==> src/rtl/sub_pkg.sv <==
// -----------------------------------------------------------------------------
// sub_pkg
//   Shared definitions for the shared magnitude-difference arbiter:
//   FSM state encoding, default operand width and a constant clog2 helper
//   used to size requester-index fields.
// -----------------------------------------------------------------------------
package sub_pkg;

    localparam int WIDTH_DEF = 4;

    typedef enum logic [1:0] {
        ST_IDLE = 2'd0,
        ST_CALC = 2'd1,
        ST_DONE = 2'd2
    } state_t;

    // Ceiling log2, usable in parameter expressions; returns 0 for n <= 1.
    function automatic int clog2(input int n);
        int r;
        r = 0;
        for (int v = n - 1; v > 0; v = v >> 1) begin
            r = r + 1;
        end
        return r;
    endfunction

endpackage

==> src/rtl/sub_magnitude.sv <==
// -----------------------------------------------------------------------------
// sub_magnitude
//   Combinational |a-b| using two's-complement addition of the negated
//   smaller operand; the carry out is dropped by truncation to WIDTH.
// Ports:
//   a, b  in  [WIDTH-1:0]  unsigned operands
//   diff  out [WIDTH-1:0]  |a-b|
//   neg   out              1 when a < b
// -----------------------------------------------------------------------------
module sub_magnitude #(
    parameter int WIDTH = 4
) (
    input  logic [WIDTH-1:0] a,
    input  logic [WIDTH-1:0] b,
    output logic [WIDTH-1:0] diff,
    output logic             neg
);

    logic [WIDTH-1:0] neg_a;
    logic [WIDTH-1:0] neg_b;

    assign neg_a = ~a + WIDTH'(1);
    assign neg_b = ~b + WIDTH'(1);

    // a == b falls into the second branch and yields b + (-a) = 0.
    assign diff = (a > b) ? (a + neg_b) : (b + neg_a);
    assign neg  = (a < b);

endmodule

==> src/rtl/sub_share_arbiter.sv <==
// -----------------------------------------------------------------------------
// sub_share_arbiter
//   Shares one sub_magnitude unit among N_REQ requesters. A round-robin
//   search picks one valid requester in IDLE, its operands are latched, the
//   difference is computed and registered in CALC, and the result is held
//   in DONE until the consumer accepts it. One operation is in flight at a
//   time, so best-case throughput is one result every three cycles.
// Ports:
//   clk        in                 rising-edge clock
//   rst        in                 asynchronous active-high reset
//   req_valid  in  [N_REQ-1:0]    requester i presents operands
//   req_a      in  [N_REQ*WIDTH]  operand a, slice i = [i*WIDTH +: WIDTH]
//   req_b      in  [N_REQ*WIDTH]  operand b, same slicing
//   req_ready  out [N_REQ-1:0]    one-hot grant (IDLE only)
//   res_valid  out                result registers hold a valid result
//   res_ready  in                 consumer accepts the result
//   res_diff   out [WIDTH-1:0]    |a-b|
//   res_neg    out                1 when a < b
//   res_id     out [IDW-1:0]      requester that issued the operation
// -----------------------------------------------------------------------------
module sub_share_arbiter
    import sub_pkg::*;
#(
    parameter int N_REQ = 4,
    parameter int WIDTH = WIDTH_DEF,
    parameter int IDW   = clog2(N_REQ)
) (
    input  logic                   clk,
    input  logic                   rst,
    input  logic [N_REQ-1:0]       req_valid,
    input  logic [N_REQ*WIDTH-1:0] req_a,
    input  logic [N_REQ*WIDTH-1:0] req_b,
    output logic [N_REQ-1:0]       req_ready,
    output logic                   res_valid,
    input  logic                   res_ready,
    output logic [WIDTH-1:0]       res_diff,
    output logic                   res_neg,
    output logic [IDW-1:0]         res_id
);

    state_t           state_reg;
    state_t           state_next;
    logic [IDW-1:0]   rr_ptr_reg;
    logic [WIDTH-1:0] a_reg;
    logic [WIDTH-1:0] b_reg;
    logic [IDW-1:0]   id_reg;
    logic [WIDTH-1:0] res_diff_reg;
    logic             res_neg_reg;
    logic [IDW-1:0]   res_id_reg;
    logic             res_valid_reg;

    logic [WIDTH-1:0] a_slice [N_REQ];
    logic [WIDTH-1:0] b_slice [N_REQ];
    logic             grant_found;
    logic [IDW-1:0]   grant_id;
    logic [N_REQ-1:0] grant_vec;
    logic             handshake;
    logic [WIDTH-1:0] mag_diff;
    logic             mag_neg;

    genvar gi;
    generate
        for (gi = 0; gi < N_REQ; gi++) begin : g_slice
            assign a_slice[gi] = req_a[gi*WIDTH +: WIDTH];
            assign b_slice[gi] = req_b[gi*WIDTH +: WIDTH];
        end
    endgenerate

    // Scan from rr_ptr upward with wrap; the first valid requester wins.
    always_comb begin
        int             idx;
        logic [IDW-1:0] idx_l;
        grant_found = 1'b0;
        grant_id    = '0;
        idx         = 0;
        idx_l       = '0;
        for (int k = 0; k < N_REQ; k++) begin
            idx = int'(rr_ptr_reg) + k;
            if (idx >= N_REQ) begin
                idx = idx - N_REQ;
            end
            idx_l = IDW'(idx);
            if (!grant_found && req_valid[idx_l]) begin
                grant_found = 1'b1;
                grant_id    = idx_l;
            end
        end
    end

    assign grant_vec = grant_found ? (N_REQ'(1) << grant_id) : '0;

    // The grant is derived from req_valid, so any grant in IDLE is a handshake.
    always_comb begin
        state_next = state_reg;
        req_ready  = '0;
        handshake  = 1'b0;
        case (state_reg)
            ST_IDLE: begin
                req_ready = grant_vec;
                if (grant_found) begin
                    handshake  = 1'b1;
                    state_next = ST_CALC;
                end
            end
            ST_CALC: begin
                state_next = ST_DONE;
            end
            ST_DONE: begin
                if (res_ready) begin
                    state_next = ST_IDLE;
                end
            end
            default: begin
                state_next = ST_IDLE;
            end
        endcase
    end

    always_ff @(posedge clk or posedge rst) begin
        if (rst) begin
            state_reg <= ST_IDLE;
        end else begin
            state_reg <= state_next;
        end
    end

    sub_magnitude #(
        .WIDTH (WIDTH)
    ) u_mag (
        .a    (a_reg),
        .b    (b_reg),
        .diff (mag_diff),
        .neg  (mag_neg)
    );

    always_ff @(posedge clk or posedge rst) begin
        if (rst) begin
            rr_ptr_reg    <= '0;
            a_reg         <= '0;
            b_reg         <= '0;
            id_reg        <= '0;
            res_diff_reg  <= '0;
            res_neg_reg   <= 1'b0;
            res_id_reg    <= '0;
            res_valid_reg <= 1'b0;
        end else begin
            if (handshake) begin
                a_reg  <= a_slice[grant_id];
                b_reg  <= b_slice[grant_id];
                id_reg <= grant_id;
                // The winner drops to lowest priority for the next search.
                rr_ptr_reg <= (grant_id == IDW'(N_REQ - 1)) ? '0 : grant_id + 1'b1;
            end
            if (state_reg == ST_CALC) begin
                res_diff_reg  <= mag_diff;
                res_neg_reg   <= mag_neg;
                res_id_reg    <= id_reg;
                res_valid_reg <= 1'b1;
            end
            if (state_reg == ST_DONE && res_ready) begin
                res_valid_reg <= 1'b0;
            end
        end
    end

    assign res_valid = res_valid_reg;
    assign res_diff  = res_diff_reg;
    assign res_neg   = res_neg_reg;
    assign res_id    = res_id_reg;

endmodule

==> config.mk <==
export PLATFORM = ihp-sg13g2
export DESIGN_NAME = sub_share_arbiter
export DESIGN_NICKNAME = d
export VERILOG_FILES = /design/src/rtl/sub_pkg.sv /design/src/rtl/sub_magnitude.sv /design/src/rtl/sub_share_arbiter.sv
export SDC_FILE = /design/constraint.sdc
export NUM_CORES = 1
export LEC_CHECK = 0
export ABC_AREA = 1
export BUFFER_PORTS_ARGS = -buffer_cell sg13g2_buf_1
export CAP_MARGIN = 20
export CORE_MARGIN = 24
export CORE_UTILIZATION = 50
export DETAILED_ROUTE_END_ITERATION = 10
export PLACE_DENSITY_LB_ADDON = 0.12
export SLEW_MARGIN = 0
export SYNTH_ARGS = -nofsm -noshare
export SYNTH_HDL_FRONTEND = slang
export SYNTH_SLANG_ARGS = --single-unit
==> constraint.sdc <==
create_clock -name clk -period 3.7 [get_ports clk]
set_input_delay 0.74 -clock clk [delete_from_list [all_inputs] [get_ports clk]]
set_output_delay 0.74 -clock clk [all_outputs]
set_load 0.1 [all_outputs]
==> ihp-sg13g2_excerpts/config.mk <==
# Some lines of ihp-sg13g2/config.mk
# The design's config.mk overrides what is set with ?=.
export DONT_USE_CELLS += \
sg13g2_lgcp_1 \
sg13g2_sighold \
sg13g2_slgcp_1 \
sg13g2_dfrbp_2
export IO_PLACER_V ?= Metal2
export IO_PLACER_H ?= Metal3
export CORE_MARGIN ?= 17.5
export PLACE_DENSITY ?= 0.65
export MIN_ROUTING_LAYER    ?= Metal2
export MAX_ROUTING_LAYER    ?= Metal5
==> ihp-sg13g2_excerpts/tech.lef <==
# Some lines of ihp-sg13g2/lef/sg13g2_tech.lef
LAYER Metal2
  TYPE ROUTING ;
  DIRECTION VERTICAL ;
  PITCH 0.48 ;
  WIDTH 0.20 ;
END Metal2
LAYER Metal3
  TYPE ROUTING ;
  DIRECTION HORIZONTAL ;
  PITCH 0.42 ;
  WIDTH 0.20 ;
END Metal3
LAYER Metal4
  TYPE ROUTING ;
  DIRECTION VERTICAL ;
  PITCH 0.48 ;
  WIDTH 0.20 ;
END Metal4
LAYER Metal5
  TYPE ROUTING ;
  DIRECTION HORIZONTAL ;
  PITCH 0.42 ;
  WIDTH 0.20 ;
END Metal5
# Some lines of ihp-sg13g2/lef/sg13g2_stdcell.lef
SITE CoreSite
  CLASS CORE ;
  SIZE 0.48 BY 3.78 ;
END CoreSite
==> ihp-sg13g2_excerpts/setRC.tcl <==
# Some lines of ihp-sg13g2/setRC.tcl
# Resistance in kohm and capacitance in pF, per um of wire. Final timing uses extracted values instead.
set_layer_rc -layer Metal2 -resistance 2.53519E-03 -capacitance 1.69121E-04
set_layer_rc -layer Metal3 -resistance 1.54329E-03 -capacitance 1.82832E-04
set_layer_rc -layer Metal4 -resistance 6.31424E-04 -capacitance 1.66454E-04
set_layer_rc -layer Metal5 -resistance 6.84051E-04 -capacitance 8.57431E-05
set_wire_rc -signal -resistance 2.07259E-03 -capacitance 1.73072E-04
set_wire_rc -clock -resistance 2.48603E-03 -capacitance 1.44812E-04
==> ihp-sg13g2_excerpts/cells.lib <==
/* Parts of the Liberty data used for synthesis and timing (excerpt, values as in the source).
   Cells: for some kinds of gate, the type with the most instances after synthesis (run 1). Some
   cells of the worst setup path after synthesis (run 1) are included. Some of that path's arcs have
   their delay table, with only the index points near the path's slews and loads. Further tables are
   examples, with their first few index points only. Everything else is left out. */
/* ihp-sg13g2/lib/sg13g2_stdcell_typ_1p20V_25C.lib */
library (sg13g2_stdcell_typ_1p20V_25C) {
  delay_model : table_lookup;
  capacitive_load_unit (1,pf);
  leakage_power_unit : "1pW";
  time_unit : "1ns";
  voltage_unit : "1V";
  nom_temperature : 25;
  nom_voltage : 1.2;
  operating_conditions (sg13g2_stdcell_typ_1p20V_25C) {
    process : 1;
    temperature : 25;
    voltage : 1.2;
  }
  power_lut_template (POWER_7x7ds1) {
    variable_1 : input_transition_time;
    variable_2 : total_output_net_capacitance;
  }
  lu_table_template (TIMING_DELAY_7x7ds1) {
    variable_1 : input_net_transition;
    variable_2 : total_output_net_capacitance;
  }
  power_lut_template (passive_POWER_7x1ds1) {
    variable_1 : input_transition_time;
  }
  cell (sg13g2_a21oi_1) {
    area : 9.072;
    cell_leakage_power : 114.477;
    pin (Y) {
      direction : "output";
      function : "!((A1*A2)+B1)";
    }
    pin (A1) {
      direction : "input";
      capacitance : 0.00301392;
    }
    pin (A2) {
      direction : "input";
      capacitance : 0.00304949;
    }
    pin (B1) {
      direction : "input";
      capacitance : 0.00287829;
    }
  }
  cell (sg13g2_buf_4) {
    area : 14.5152;
    pin (X) {
      direction : "output";
      function : "A";
      timing () {
        related_pin : "A";
        timing_sense : positive_unate;
        timing_type : combinational;
        cell_fall (TIMING_DELAY_7x7ds1) {
          index_1 ("0.0186, 0.0966, 0.174");
          index_2 ("0.001, 0.0936");
          values ( \
            "0.0624446, 0.126646", \
            "0.0998451, 0.165055", \
            "0.124525, 0.191821" \
          );
        }
      }
    }
    pin (A) {
      direction : "input";
      capacitance : 0.00370215;
    }
  }
  cell (sg13g2_dfrbpq_1) {
    area : 48.9888;
    cell_leakage_power : 510.516;
    pin (Q) {
      direction : "output";
      function : "IQ";
    }
    pin (CLK) {
      direction : "input";
      capacitance : 0.00276968;
      internal_power () {
        rise_power (passive_POWER_7x1ds1) {
          index_1 ("0.0186, 0.0966");
          values ( \
            "0.0110468, 0.0106605" \
          );
        }
      }
    }
    pin (D) {
      direction : "input";
      capacitance : 0.00141962;
    }
    pin (RESET_B) {
      direction : "input";
      capacitance : 0.00508666;
    }
    ff (IQ,IQN) {
      clear : "RESET_B'";
      clocked_on : "CLK";
      next_state : "D";
    }
  }
  cell (sg13g2_inv_1) {
    area : 5.4432;
    cell_leakage_power : 63.0032;
    pin (Y) {
      direction : "output";
      function : "!(A)";
      timing () {
        related_pin : "A";
        timing_sense : negative_unate;
        timing_type : combinational;
        cell_rise (TIMING_DELAY_7x7ds1) {
          index_1 ("0.0186, 0.0966, 0.174");
          index_2 ("0.001, 0.0234, 0.039");
          values ( \
            "0.0205647, 0.0848969, 0.128137", \
            "0.0398334, 0.127379, 0.172342", \
            "0.0494593, 0.16103, 0.211237" \
          );
        }
      }
    }
    pin (A) {
      direction : "input";
      capacitance : 0.00286745;
    }
  }
  cell (sg13g2_nand2_1) {
    area : 7.2576;
    cell_leakage_power : 81.2456;
    pin (Y) {
      direction : "output";
      function : "!(A*B)";
      timing () {
        related_pin : "A";
        timing_sense : negative_unate;
        timing_type : combinational;
        cell_rise (TIMING_DELAY_7x7ds1) {
          index_1 ("0.0186, 0.0966");
          index_2 ("0.001, 0.0234, 0.039");
          values ( \
            "0.022718, 0.0868603, 0.130096", \
            "0.0437056, 0.129513, 0.174291" \
          );
        }
      }
      timing () {
        related_pin : "B";
        timing_sense : negative_unate;
        timing_type : combinational;
        cell_fall (TIMING_DELAY_7x7ds1) {
          index_1 ("0.0186, 0.0966");
          index_2 ("0.001, 0.0234");
          values ( \
            "0.0350609, 0.128175", \
            "0.0596944, 0.16506" \
          );
        }
      }
      internal_power () {
        related_pin : "B";
        rise_power (POWER_7x7ds1) {
          index_1 ("0.0186, 0.0966, 0.174");
          index_2 ("0.001, 0.0234, 0.039");
          values ( \
            "0.00191815, 0.00206323, 0.00203896", \
            "0.00176814, 0.00192937, 0.00193448", \
            "0.00188254, 0.00186873, 0.00190522" \
          );
        }
      }
    }
    pin (A) {
      direction : "input";
      capacitance : 0.00288593;
    }
    pin (B) {
      direction : "input";
      capacitance : 0.00297812;
    }
  }
  cell (sg13g2_nand3_1) {
    area : 9.072;
    pin (Y) {
      direction : "output";
      function : "!(A*B*C)";
      timing () {
        related_pin : "C";
        timing_sense : negative_unate;
        timing_type : combinational;
        cell_fall (TIMING_DELAY_7x7ds1) {
          index_1 ("0.0966, 0.174");
          index_2 ("0.001, 0.0234");
          values ( \
            "0.0828929, 0.223763", \
            "0.099889, 0.250183" \
          );
        }
      }
    }
    pin (A) {
      direction : "input";
      capacitance : 0.00287977;
    }
    pin (B) {
      direction : "input";
      capacitance : 0.00300949;
    }
    pin (C) {
      direction : "input";
      capacitance : 0.00297917;
    }
  }
  cell (sg13g2_nor2_1) {
    area : 7.2576;
    cell_leakage_power : 82.9235;
    pin (Y) {
      direction : "output";
      function : "!(A+B)";
    }
    pin (A) {
      direction : "input";
      capacitance : 0.00304068;
    }
    pin (B) {
      direction : "input";
      capacitance : 0.00291906;
    }
  }
  cell (sg13g2_nor3_1) {
    area : 9.072;
    pin (Y) {
      direction : "output";
      function : "!(A+B+C)";
      timing () {
        related_pin : "B";
        timing_sense : negative_unate;
        timing_type : combinational;
        cell_rise (TIMING_DELAY_7x7ds1) {
          index_1 ("0.0186, 0.0966");
          index_2 ("0.0648, 0.108");
          values ( \
            "0.632144, 1.00944", \
            "0.66196, 1.03993" \
          );
        }
      }
    }
    pin (A) {
      direction : "input";
      capacitance : 0.00301098;
    }
    pin (B) {
      direction : "input";
      capacitance : 0.00302226;
    }
    pin (C) {
      direction : "input";
      capacitance : 0.00289876;
    }
  }
  cell (sg13g2_o21ai_1) {
    area : 9.072;
    pin (Y) {
      direction : "output";
      function : "!((A1+A2)*B1)";
      timing () {
        related_pin : "A2";
        timing_sense : negative_unate;
        timing_type : combinational;
        cell_rise (TIMING_DELAY_7x7ds1) {
          index_1 ("0.0186, 0.0966");
          index_2 ("0.001, 0.0234, 0.039");
          values ( \
            "0.0584838, 0.216364, 0.323736", \
            "0.0878974, 0.251992, 0.359716" \
          );
        }
      }
    }
    pin (A1) {
      direction : "input";
      capacitance : 0.00337155;
    }
    pin (A2) {
      direction : "input";
      capacitance : 0.0033406;
    }
    pin (B1) {
      direction : "input";
      capacitance : 0.00320963;
    }
  }
}
The excerpt's cells in the synthesized netlist (run 1)
- cells by type (library cell ; number ; total area (um2)):
    nand2_1 ; 76 ; 551.6
    nor2_1 ; 28 ; 203.2
    nand3_1 ; 24 ; 217.7
    dfrbpq_1 ; 22 ; 1077.8
    inv_1 ; 22 ; 119.8
    a21oi_1 ; 15 ; 136.1
    buf_4 ; 4 ; 58.1
    o21ai_1 ; 4 ; 36.3
    nor3_1 ; 2 ; 18.1
    other types (16) ; 52 ; 635.0
    total ; 249 ; 3053.6

Slew, load and delay along the worst setup path after synthesis (run 1)
Ideal clock, no wire load.
- path kind: input -> output
- input arrival: 0.7400 ns
- arcs (library cell ; pins ; edges ; slew at the input (ns) ; load capacitance (pF) ; cell delay (ns)):
    inv_1 ; A -> Y ; fall -> rise ; 0.0000 ; 0.0060 ; 0.0292
    nand2_1 ; B -> Y ; rise -> fall ; 0.0288 ; 0.0028 ; 0.0461
    nand2_1 ; A -> Y ; fall -> rise ; 0.0395 ; 0.0087 ; 0.0523
    nor2_2 ; B -> Y ; rise -> fall ; 0.0504 ; 0.0090 ; 0.0404
    o21ai_1 ; A2 -> Y ; fall -> rise ; 0.0464 ; 0.0062 ; 0.1061
    nand3_1 ; C -> Y ; rise -> fall ; 0.1004 ; 0.0151 ; 0.1728
    buf_4 ; A -> X ; fall -> fall ; 0.1484 ; 0.0346 ; 0.1405
    nor3_1 ; B -> Y ; fall -> rise ; 0.0450 ; 0.1000 ; 0.9498
- arrival time: 2.2771 ns
- required time: 2.9600 ns
- setup slack: 0.6829 ns

==> run summary, run 1 <==
Die Ht: 126.2 µm
Simple-Gate Fraction of Synth Area: 46.05%
DR WL Metal4: 89 µm
Gr busiest metal: Metal2
Total global routing overflow: 0
RSZ-0062 raised after global routing: false
CORE AREA: 0.005879 mm²
Post_cts resized: 0
Metal3 WL: 2950 µm
Remaining antenna violation count after routing: 0
Crit path max fanout: 7
Post-route non-filler standard cell count: 310
Actual slew at the worst max-slew pin: 0.4325 ns
Row cnt: 20
First-pass GRT wire length: 9403 µm
Tcrit/Tclk final: 78.73%
Via Count: 1,619
Data required, critical path: 2.96 ns
Total Routing Usage GR: 5.221%
Largest family of logic cells by synthesized area: simple AND/OR/NAND/NOR gates
Startpoint Class: input port
Final setup TNS: 0 ns
Ant. Diodes: 0
Worst-path clk slew: 0.04 ns
Post-synthesis mux area share: 1.188%
Sequential area share after synthesis: 35.29%
Most common cell after layout, fill and taps aside: nand2_1
Reg-to-reg setup timing slack: 1.70 ns
CTS tree: done
Share of cells above drive strength 1: 8.387%
DP HPWL: 4955 µm
Slack of the critical path: 0.7869 ns
Metal2 WL: 2766 µm
PortBufs: 50
# setup viols final: 0
Deepest level of the CTS H-tree: 2
Grt Metal3 use: 9.216%
Final Hold Viols: 0
Vias per inst: 5.223
GR Util Metal2: 11.95%
Fraction of the mapped netlist area in compound gates: 6.061%
Metal4 Use GR: 0%
Status: completed
Maximum clock rate: 343.3 MHz
Largest net degree at the start of global routing: 9
XOR/XNOR share of the synthesized area: 2.852%
CTS buffer count: 5
Post-CTS Hold Buffers: 0
Ys Warns: 1
Final nets: 349
Tmin final: 2.913 ns
Syn_nets: 288
Clock root cell: buf_4
Die Wd: 126.2 µm
TritonRoute pass-1 iters: 4
# IOs: 51
Wire per inst: 18.73 µm
Area Growth Syn to Fin: 13.31%
Setup crit end: req_ready[3]
CTS max path bufs: 2
Ys flop type: dfrbpq_1
Register bit total from synthesis: 22
Post-CTS setup buffer count: 0
Reg2reg path depth: 17
Netlist cell types: 25
Min-delay worst type: reg2reg
Most frequent cells in the layout: nand2_1, buf_1, nor2_1
Antenna violations before repair: 0
Cells after Synth: 249
Slew headroom: 82.75%
Syn Std Cell Area: 0.003054 mm²
Synthesized area per cell: 12.26 µm²
Maxcap violations: 0
Crit. End Element: primary output
Worst-Skew Late Latency: 0.19 ns
Hold Startpoint: res_valid$_DFFE_PP0P_
DRC viols: 0
Arr. time, crit path: 2.17 ns
Max-fanout violation count: 0
Final core occ: 58.86%
Starting density of the core: 51.94%
TritonCTS sink count: 22
Die Footprint: 0.01591 mm²
Crit path launch: req_valid[1]
CP Class: in2out
Routed wire length: 5807 µm
Pre-CTS WS: 0.8096 ns
Starting DRT DRC Count: 56
Placed insts: 303
Reg2Reg Launch Point: rr_ptr_reg[0]$_DFFE_PP0P_
GPL Wtd Cong: 0.5437
Well Taps: 0
Pins Over Slew Limit: 0
Vias in the first global route: 1,692
RR Endpoint: b_reg[2]$_DFFE_PP0P_
Clk_skew: 0.002249 ns
[kinds of logic (layout without fill, tap and decap cells)]
family / after synthesis / count (layout)
and+or+nand+nor: 167 / 167
buffers and inverters: 32 / 93
DFF: 22 / 22
AOI/OAI and AO/OA: 20 / 20
xor gates and xnor gates: 6 / 6
muxes: 2 / 2
[Yosys cell counts, types with 2 or more instances]
library cell	n	area, µm²
nor3_2	7	114.3
nor2_2	5	54.43
inv_1	22	119.8
nand3_1	24	217.7
nor2b_1	13	117.9
nor3_1	2	18.14
nand2_2	4	43.55
xor2_1	4	58.06
inv_2	2	14.52
nor2b_2	3	38.10
mux2_1	2	36.29
dfrbpq_1	22	1078
buf_1	2	14.52
nand2b_1	3	27.22
a21oi_1	15	136.1
nor2_1	28	203.2
nand2_1	76	551.6
o21ai_1	4	36.29
xnor2_1	2	29.03
buf_4	4	58.06
[per-layer routing]
| metal | vias up | part of all wire (%) |
|---|---|---|
| Metal1 | 917 | - |
| Metal2 | 679 | 48 |
| Metal3 | 23 | 51 |
| Metal4 | 0 | 1.5 |
| Metal5 | - | 0 |
[worst min-delay path by stage]
stage                       endpoint  depth (start not counted)  slack (ns)
2_1_floorplan  id_reg[1]$_DFFE_PP0P_                          2        0.28
3_3_place_gp   res_valid$_DFFE_PP0P_                          2        0.27
3_5_place_dp   res_valid$_DFFE_PP0P_                          2        0.28
4_1_cts        res_valid$_DFFE_PP0P_                          2        0.29
5_1_grt        res_valid$_DFFE_PP0P_                          2        0.30
6_report       res_valid$_DFFE_PP0P_                          2        0.28
[worst max-delay path, cell delays in order]
cell	delay, ns
buf_1	0.07
nand2_1	0.07
nand2_2	0.09
nor2_2	0.11
nand4_1	0.15
nand2_1	0.06
nor2b_1	0.09
buf_1	0.16
nor2_2	0.12
inv_2	0.08
nor2_1	0.06
buf_1	0.35
[cell type report]
type / instances / area, µm²
inverter: 24 / 134.3
multi-input combinational: 195 / 1715
fill: 344 / 2419
sequential: 22 / 1078
timing repair buffer: 62 / 450.0
clock inverter: 2 / 10.89
clock buffer: 5 / 72.58
[metrics by stage]
step | cell area [µm²] | hold WS, ns
3_3_place_gp | 3377 | 0.2737
6_report | 3460 | 0.2845
5_1_grt | 3460 | 0.3031
4_1_cts | 3460 | 0.2892
2_1_floorplan | 3054 | 0.2814
3_5_place_dp | 3377 | 0.2765
Power of run 1 is left out: the tool's default activity adds up to more than one toggle a clock period on the data nets, which glitch-free logic cannot reach.
==> run 2: changes to the inputs <==
--- a/config.mk
+++ b/config.mk
@@ -5,7 +5,7 @@
 export SDC_FILE = /design/constraint.sdc
 export NUM_CORES = 1
 export LEC_CHECK = 0
-export ABC_AREA = 1
+export ABC_AREA = 0
 export BUFFER_PORTS_ARGS = -buffer_cell sg13g2_buf_1
 export CAP_MARGIN = 20
 export CORE_MARGIN = 24
==> constraint.sdc (replaced) <==
create_clock -name clk -period 2.85 [get_ports clk]
set_input_delay 0.57 -clock clk [delete_from_list [all_inputs] [get_ports clk]]
set_output_delay 0.57 -clock clk [all_outputs]
set_load 0.1 [all_outputs]
==> run 2 against run 1 <==
Non-clock buffer count down 4. Hold slack improved by 0.00072 ns. Critical path depth shrank 4. Design area is 10% lower. Via count decreased by 16%. Register-to-register slack worse by 0.29 ns. Die area fell by 7.9%. Clock-buffer cell count stayed put. Cell count is 29% lower. Flip-flop and latch count is the same. Clock skew increased by 0.0024 ns. Largest cell class unchanged.
==> run summary, run 2 <==
Sequential area share after synthesis: 40.41% (was 35.29%)
Synth top cells by count: dfrbpq_1, nor2_1, o21ai_1, inv_1, nand2b_1 (was nand2_1, nor2_1, nand3_1, dfrbpq_1, inv_1)
CORE AREA: 0.004964 mm² (was 0.005879 mm²)
Die Ht: 121.0 µm (was 126.2 µm)
Most numerous cell in the Yosys netlist: dfrbpq_1 (was nand2_1)
Wire per inst: 25.07 µm (was 18.73 µm)
Register bit total from synthesis: 22 (unchanged)
Crit. End Element: primary output (unchanged)
Final nets: 259 (was 349)
Placed insts: 213 (was 303)
Ys flop type: dfrbpq_1 (unchanged)
Total global routing overflow: 0 (unchanged)
Worst-path clk slew: 0.04 ns (about the same)
Clock root cell: buf_4 (unchanged)
Post_cts resized: 0 (unchanged)
Largest net degree at the start of global routing: 9 (unchanged)
Final Hold Viols: 0 (unchanged)
TritonCTS sink count: 22 (unchanged)
Status: completed (unchanged)
Slack of the critical path: 0.5947 ns (was 0.7869 ns)
DR WL Metal4: 265 µm (was 89 µm)
Well Taps: 0 (unchanged)
Hold_ws: 0.2852 ns (was 0.2845 ns)
Min-delay worst type: reg2reg (unchanged)
Total Routing Usage GR: 5.483% (was 5.221%)
CTS max path bufs: 2 (unchanged)
Starting density of the core: 53.73% (was 51.94%)
DRC viols: 0 (unchanged)
Deepest level of the CTS H-tree: 2 (unchanged)
CTS buffer count: 5 (unchanged)
Via Count: 1,355 (was 1,619)
Routed wire length: 5515 µm (was 5807 µm)
# setup viols final: 0 (unchanged)
Metal2 WL: 2865 µm (was 2766 µm)
Die Wd: 121.0 µm (was 126.2 µm)
Tmin final: 2.255 ns
Worst Hold Path Cells: 2 (unchanged)
Metal3 WL: 2382 µm (was 2950 µm)
Syn Std Cell Area: 0.002667 mm² (was 0.003054 mm²)
Area Growth Syn to Fin: 16.26% (was 13.31%)
CP Class: in2out (unchanged)
Ys Warns: 1 (unchanged)
Worst IR Drop VDD: 6.832 mV
# IOs: 51 (unchanged)
CTS tree: done (unchanged)
PortBufs: 50 (unchanged)
Data required, critical path: 2.28 ns (was 2.96 ns)
Pre-CTS WS: 0.5978 ns (was 0.8096 ns)
Remaining antenna violation count after routing: 0 (unchanged)
Starting DRT DRC Count: 121 (was 56)
Post-CTS setup buffer count: 0 (unchanged)
First-pass GRT wire length: 8791 µm (was 9403 µm)
Cells after Synth: 160 (was 249)
Vias per inst: 6.159 (was 5.223)
Share of cells above drive strength 1: 5.000% (was 8.387%)
Max-fanout violation count: 0 (unchanged)
Clk_skew: 0.004622 ns (was 0.002249 ns)
Row cnt: 18 (was 20)
Netlist cell types: 29 (was 25)
GPL Wtd Cong: 0.5795 (was 0.5437)
Crit path max fanout: 8 (was 7)
RSZ-0062 raised after global routing: false (unchanged)
Static Leak: 133.6 nW
Slew headroom: 82.22% (was 82.75%)
Pins Over Slew Limit: 0 (unchanged)
Post-CTS Hold Buffers: 0 (unchanged)
Final setup TNS: 0 ns (unchanged)
DP HPWL: 4702 µm (was 4955 µm)
Pwr Density: 586.4 mW/mm²
Post-route non-filler standard cell count: 220 (was 310)
Maxcap violations: 0 (unchanged)
Main area contributors after synthesis: dfrbpq_1, mux4_1, mux2_1, o21ai_1, nor2_1 (was dfrbpq_1, nand2_1, nand3_1, nor2_1, a21oi_1)
Arr. time, crit path: 1.69 ns (was 2.17 ns)
Worst-Skew Late Latency: 0.19 ns (about the same)
TritonRoute pass-1 iters: 4 (unchanged)
Most common cell after layout, fill and taps aside: buf_1 (was nand2_1)
Die Footprint: 0.01465 mm² (was 0.01591 mm²)
Antenna violations before repair: 0 (unchanged)
Total Power: 1.818 mW
Leading area contributor after synthesis: dfrbpq_1 (unchanged)
Ant. Diodes: 0 (unchanged)
Reg2reg path depth: 7 (was 17)
Synthesized area per cell: 16.67 µm² (was 12.26 µm²)
Most frequent cells in the layout: buf_1, dfrbpq_1, nor2_1 (was nand2_1, buf_1, nor2_1)
Startpoint Class: input port (unchanged)
Syn_nets: 199 (was 288)
Tcrit/Tclk final: 79.13%
Actual slew at the worst max-slew pin: 0.4457 ns (was 0.4325 ns)
Maximum clock rate: 443.4 MHz
Vias in the first global route: 1,387 (was 1,692)
Share of the synthesized area in the top cell type: 40.41% (was 35.29%)
## run 2: cell types whose count changed after synthesis, sizes merged, moves of 4 or more
cell    previous run  this run
o21ai              4        16
nor2              33        19
nor2b             16         6
nand2             80         8
mux4               0         8
a21oi             15        11
nand3             24         3
mux2               2        10
nand2b             3        12
inv               24        12
## run 2: routing by layer
layer	global-route usage, %	share of wire (%)
Metal5	0	0.036
Metal4	0.2285	4.8
Metal3	8.396	43
Metal2	14.01	52
## run 2: cell type report
type / count / area [µm²]
inverter: 12 / 65.32
clock buffer: 5 / 72.58
fill: 259 / 1863
timing repair buffer: 58 / 420.9
sequential: 22 / 1078
multi-input combinational: 121 / 1453
clock inverter: 2 / 10.89
## run 2: power by group
group | switching (mW) | internal [mW]
Sequential | 0.0905 | 0.638
Combinational | 0.595 | 0.366
Clock | 0.0625 | 0.0666
Total | 0.748 | 1.07
## run 2: worst paths after layout
check | start | endpoint | slack [ns]
worst max-delay path | req_valid[0] | req_ready[3] | 0.59
worst min-delay path | res_diff[2]$_DFFE_PP0P_ | res_diff[2]$_DFFE_PP0P_ | 0.29
worst max register to register | rr_ptr_reg[0]$_DFFE_PP0P_ | b_reg[1]$_DFFE_PP0P_ | 1.41
worst min register to register | res_diff[2]$_DFFE_PP0P_ | res_diff[2]$_DFFE_PP0P_ | 0.29
max in group asynchronous | rst | res_diff[3]$_DFFE_PP0P_ | 1.81
min in group asynchronous | rst | id_reg[1]$_DFFE_PP0P_ | 0.74
## run 2: worst max-delay path: stages
cell     delay [ns]
buf_1          0.09
nor2b_2        0.10
a21oi_2        0.06
o21ai_1        0.07
a21oi_2        0.17
nand2_1        0.15
nor2_1         0.11
buf_1          0.37
## run 2: cells by family (layout without fill, tap and decap cells)
family          after synthesis  after routing  synth area share (%)
simple gates                 65             65                 21.02
mux                          18             18                 18.30
buf+inv                      17             77                 5.102
xor+xnor                      4              4                 2.177
flops                        22             22                 40.41
compound gates               34             34                 12.99
## run 2: per-stage QoR
| step | utilization [%] | cell area, µm² |
|---|---|---|
| after global placement | 60.78 | 3017 |
| after floorplan | - | 2667 |
| after global routing | 62.46 | 3101 |
| final | 62.46 | 3101 |
| after detailed placement | 60.78 | 3017 |
| after CTS | 62.46 | 3101 |
(Power assumes the default switching activity.)
==> run 3: changes to the inputs <==
--- a/config.mk
+++ b/config.mk
@@ -9,7 +9,7 @@
 export BUFFER_PORTS_ARGS = -buffer_cell sg13g2_buf_1
 export CAP_MARGIN = 20
 export CORE_MARGIN = 24
-export CORE_UTILIZATION = 50
+export CORE_UTILIZATION = 47
 export DETAILED_ROUTE_END_ITERATION = 10
 export PLACE_DENSITY_LB_ADDON = 0.12
 export SLEW_MARGIN = 0
==> constraint.sdc (replaced) <==
create_clock -name clk -period 1.9 [get_ports clk]
set_input_delay 0.38 -clock clk [delete_from_list [all_inputs] [get_ports clk]]
set_output_delay 0.38 -clock clk [all_outputs]
set_load 0.1 [all_outputs]
==> run 3 against run 2 <==
First-iteration DRC count decreased by 0.83%. Worst setup slack got worse by 0.37 ns. Sequential power is 51% higher. Global-route usage about the same. Non-clock buffer count is 2 higher. Largest cell class unchanged. Highest routed layer is now Metal4.
==> run summary, run 3 (synthesized netlist as in run 2, its figures left out) <==
Maximum clock rate: 596.9 MHz
Hold_ws: 0.2844 ns (was 0.2852 ns)
TritonRoute pass-1 iters: 4 (unchanged)
Final Hold Viols: 0 (unchanged)
CORE AREA: 0.005378 mm² (was 0.004964 mm²)
Clk_skew: 0.003221 ns (was 0.004622 ns)
Arr. time, crit path: 1.30 ns (was 1.69 ns)
Final nets: 261 (was 259)
# setup viols final: 0 (unchanged)
Largest net degree at the start of global routing: 9 (unchanged)
Worst-path clk slew: 0.04 ns (about the same)
Worst Hold Path Cells: 2 (unchanged)
Crit. End Element: primary output (unchanged)
Vias in the first global route: 1,449 (was 1,387)
RR Endpoint: a_reg[0]$_DFFE_PP0P_ (was b_reg[1]$_DFFE_PP0P_)
Remaining antenna violation count after routing: 0 (unchanged)
Tmin final: 1.675 ns
Min-delay worst type: reg2reg (unchanged)
Post-CTS setup buffer count: 0 (unchanged)
Worst Hold End: res_diff[2]$_DFFE_PP0P_ (unchanged)
Row cnt: 19 (was 18)
Maxcap violations: 0 (unchanged)
Die Ht: 123.3 µm (was 121.0 µm)
DP HPWL: 5169 µm (was 4702 µm)
Vias per inst: 6.144 (was 6.159)
Post_cts resized: 0 (unchanged)
Startpoint Class: input port (unchanged)
Worst-Skew Late Latency: 0.19 ns (about the same)
Clock root cell: buf_4 (unchanged)
Well Taps: 0 (unchanged)
GPL Wtd Cong: 0.5462 (was 0.5795)
Most common cell after layout, fill and taps aside: buf_1 (unchanged)
Hold Startpoint: res_diff[2]$_DFFE_PP0P_ (unchanged)
Share of cells above drive strength 1: 7.658% (was 5.000%)
Worst IR Drop VDD: 6.338 mV (was 6.832 mV)
DRC viols: 0 (unchanged)
Placed insts: 215 (was 213)
Reg-to-reg setup timing slack: 0.48 ns (was 1.41 ns)
Actual slew at the worst max-slew pin: 0.4258 ns (was 0.4457 ns)
Pwr Density: 880.6 mW/mm² (was 586.4 mW/mm²)
Status: completed (unchanged)
CTS buffer count: 5 (unchanged)
Tcrit/Tclk final: 88.18%
RSZ-0062 raised after global routing: false (unchanged)
Reg2reg path depth: 7 (unchanged)
Max-fanout violation count: 0 (unchanged)
Pins Over Slew Limit: 0 (unchanged)
Crit path max fanout: 6 (was 8)
Data required, critical path: 1.52 ns (was 2.28 ns)
Starting DRT DRC Count: 120 (was 121)
Total global routing overflow: 0 (unchanged)
Deepest level of the CTS H-tree: 2 (unchanged)
Antenna violations before repair: 0 (unchanged)
Slew headroom: 83.02% (was 82.22%)
# IOs: 51 (unchanged)
First-pass GRT wire length: 9597 µm (was 8791 µm)
Total Routing Usage GR: 5.524% (was 5.483%)
Routed wire length: 6067 µm (was 5515 µm)
CP Class: in2out (unchanged)
Ant. Diodes: 0 (unchanged)
Post-CTS Hold Buffers: 0 (unchanged)
Reg2Reg Launch Point: rr_ptr_reg[1]$_DFFE_PP0P_ (was rr_ptr_reg[0]$_DFFE_PP0P_)
Post-route non-filler standard cell count: 222 (was 220)
CTS max path bufs: 2 (unchanged)
Static Leak: 150.9 nW (was 133.6 nW)
Wire per inst: 27.33 µm (was 25.07 µm)
CTS tree: done (unchanged)
Area Growth Syn to Fin: 19.80% (was 16.26%)
PortBufs: 50 (unchanged)
TritonCTS sink count: 22 (unchanged)
Die Footprint: 0.01521 mm² (was 0.01465 mm²)
Most frequent cells in the layout: buf_1, dfrbpq_1, nor2_1 (unchanged)
Starting density of the core: 49.60% (was 53.73%)
Die Wd: 123.3 µm (was 121.0 µm)
Via Count: 1,364 (was 1,355)
[run 3: power by group]
part / internal [mW] / switching [mW]
Sequential: 0.957 / 0.145
Combinational: 0.590 / 0.926
Clock: 0.100 / 0.0962
[run 3: worst max path at each step]
stage	slack [ns]	to	from	cells after the start
2_1_floorplan	-0.07	req_ready[1]	req_valid[0]	7
3_3_place_gp	0.28	b_reg[1]$_DFFE_PP0P_	req_valid[0]	8
3_5_place_dp	0.23	b_reg[1]$_DFFE_PP0P_	req_valid[0]	8
4_1_cts	0.24	req_ready[2]	req_valid[0]	8
5_1_grt	0.14	req_ready[2]	req_valid[0]	8
6_report	0.22	req_ready[2]	req_valid[0]	8
[run 3: cell type report]
class,count,area [µm²]
clock buffers,5,72.58
fillers,309,2183
inverters,12,65.32
clock inverters,2,10.89
multi-input cells,121,1468
flip-flops and latches,22,1078
repair buffers,60,500.8
[run 3: metrics by stage]
step                      util [%]  TNS (ns)  setup slack, ns  area (µm²)  total power [mW]
final                        59.41         0           0.2246        3195             2.814
after global routing         59.41         0           0.1364        3195             2.985
after CTS                    59.41         0           0.2364        3195             2.822
after detailed placement     57.86         0           0.2310        3112             2.620
after global placement       57.86         0           0.2806        3112             2.559
after floorplan                  -   -0.1430         -0.07148        2682             2.307
[run 3: per-layer routing]
| metal | global-route usage, % | vias to the layer above | wire length, µm |
|---|---|---|---|
| Metal2 | 15.85 | 628 | 3796 |
| Metal1 | - | 716 | - |
| Metal3 | 7.300 | 20 | 2218 |
| Metal4 | 0 | 0 | 52 |
| Metal5 | 0 | - | 0 |
[run 3: worst max-delay path, cell delays in order]
cell and delay (ns):
buf_1 0.08, a21oi_1 0.09, nand2b_1 0.08, a21oi_1 0.08, nor2_2 0.18, inv_1 0.13, nor3_2 0.14, buf_8 0.14
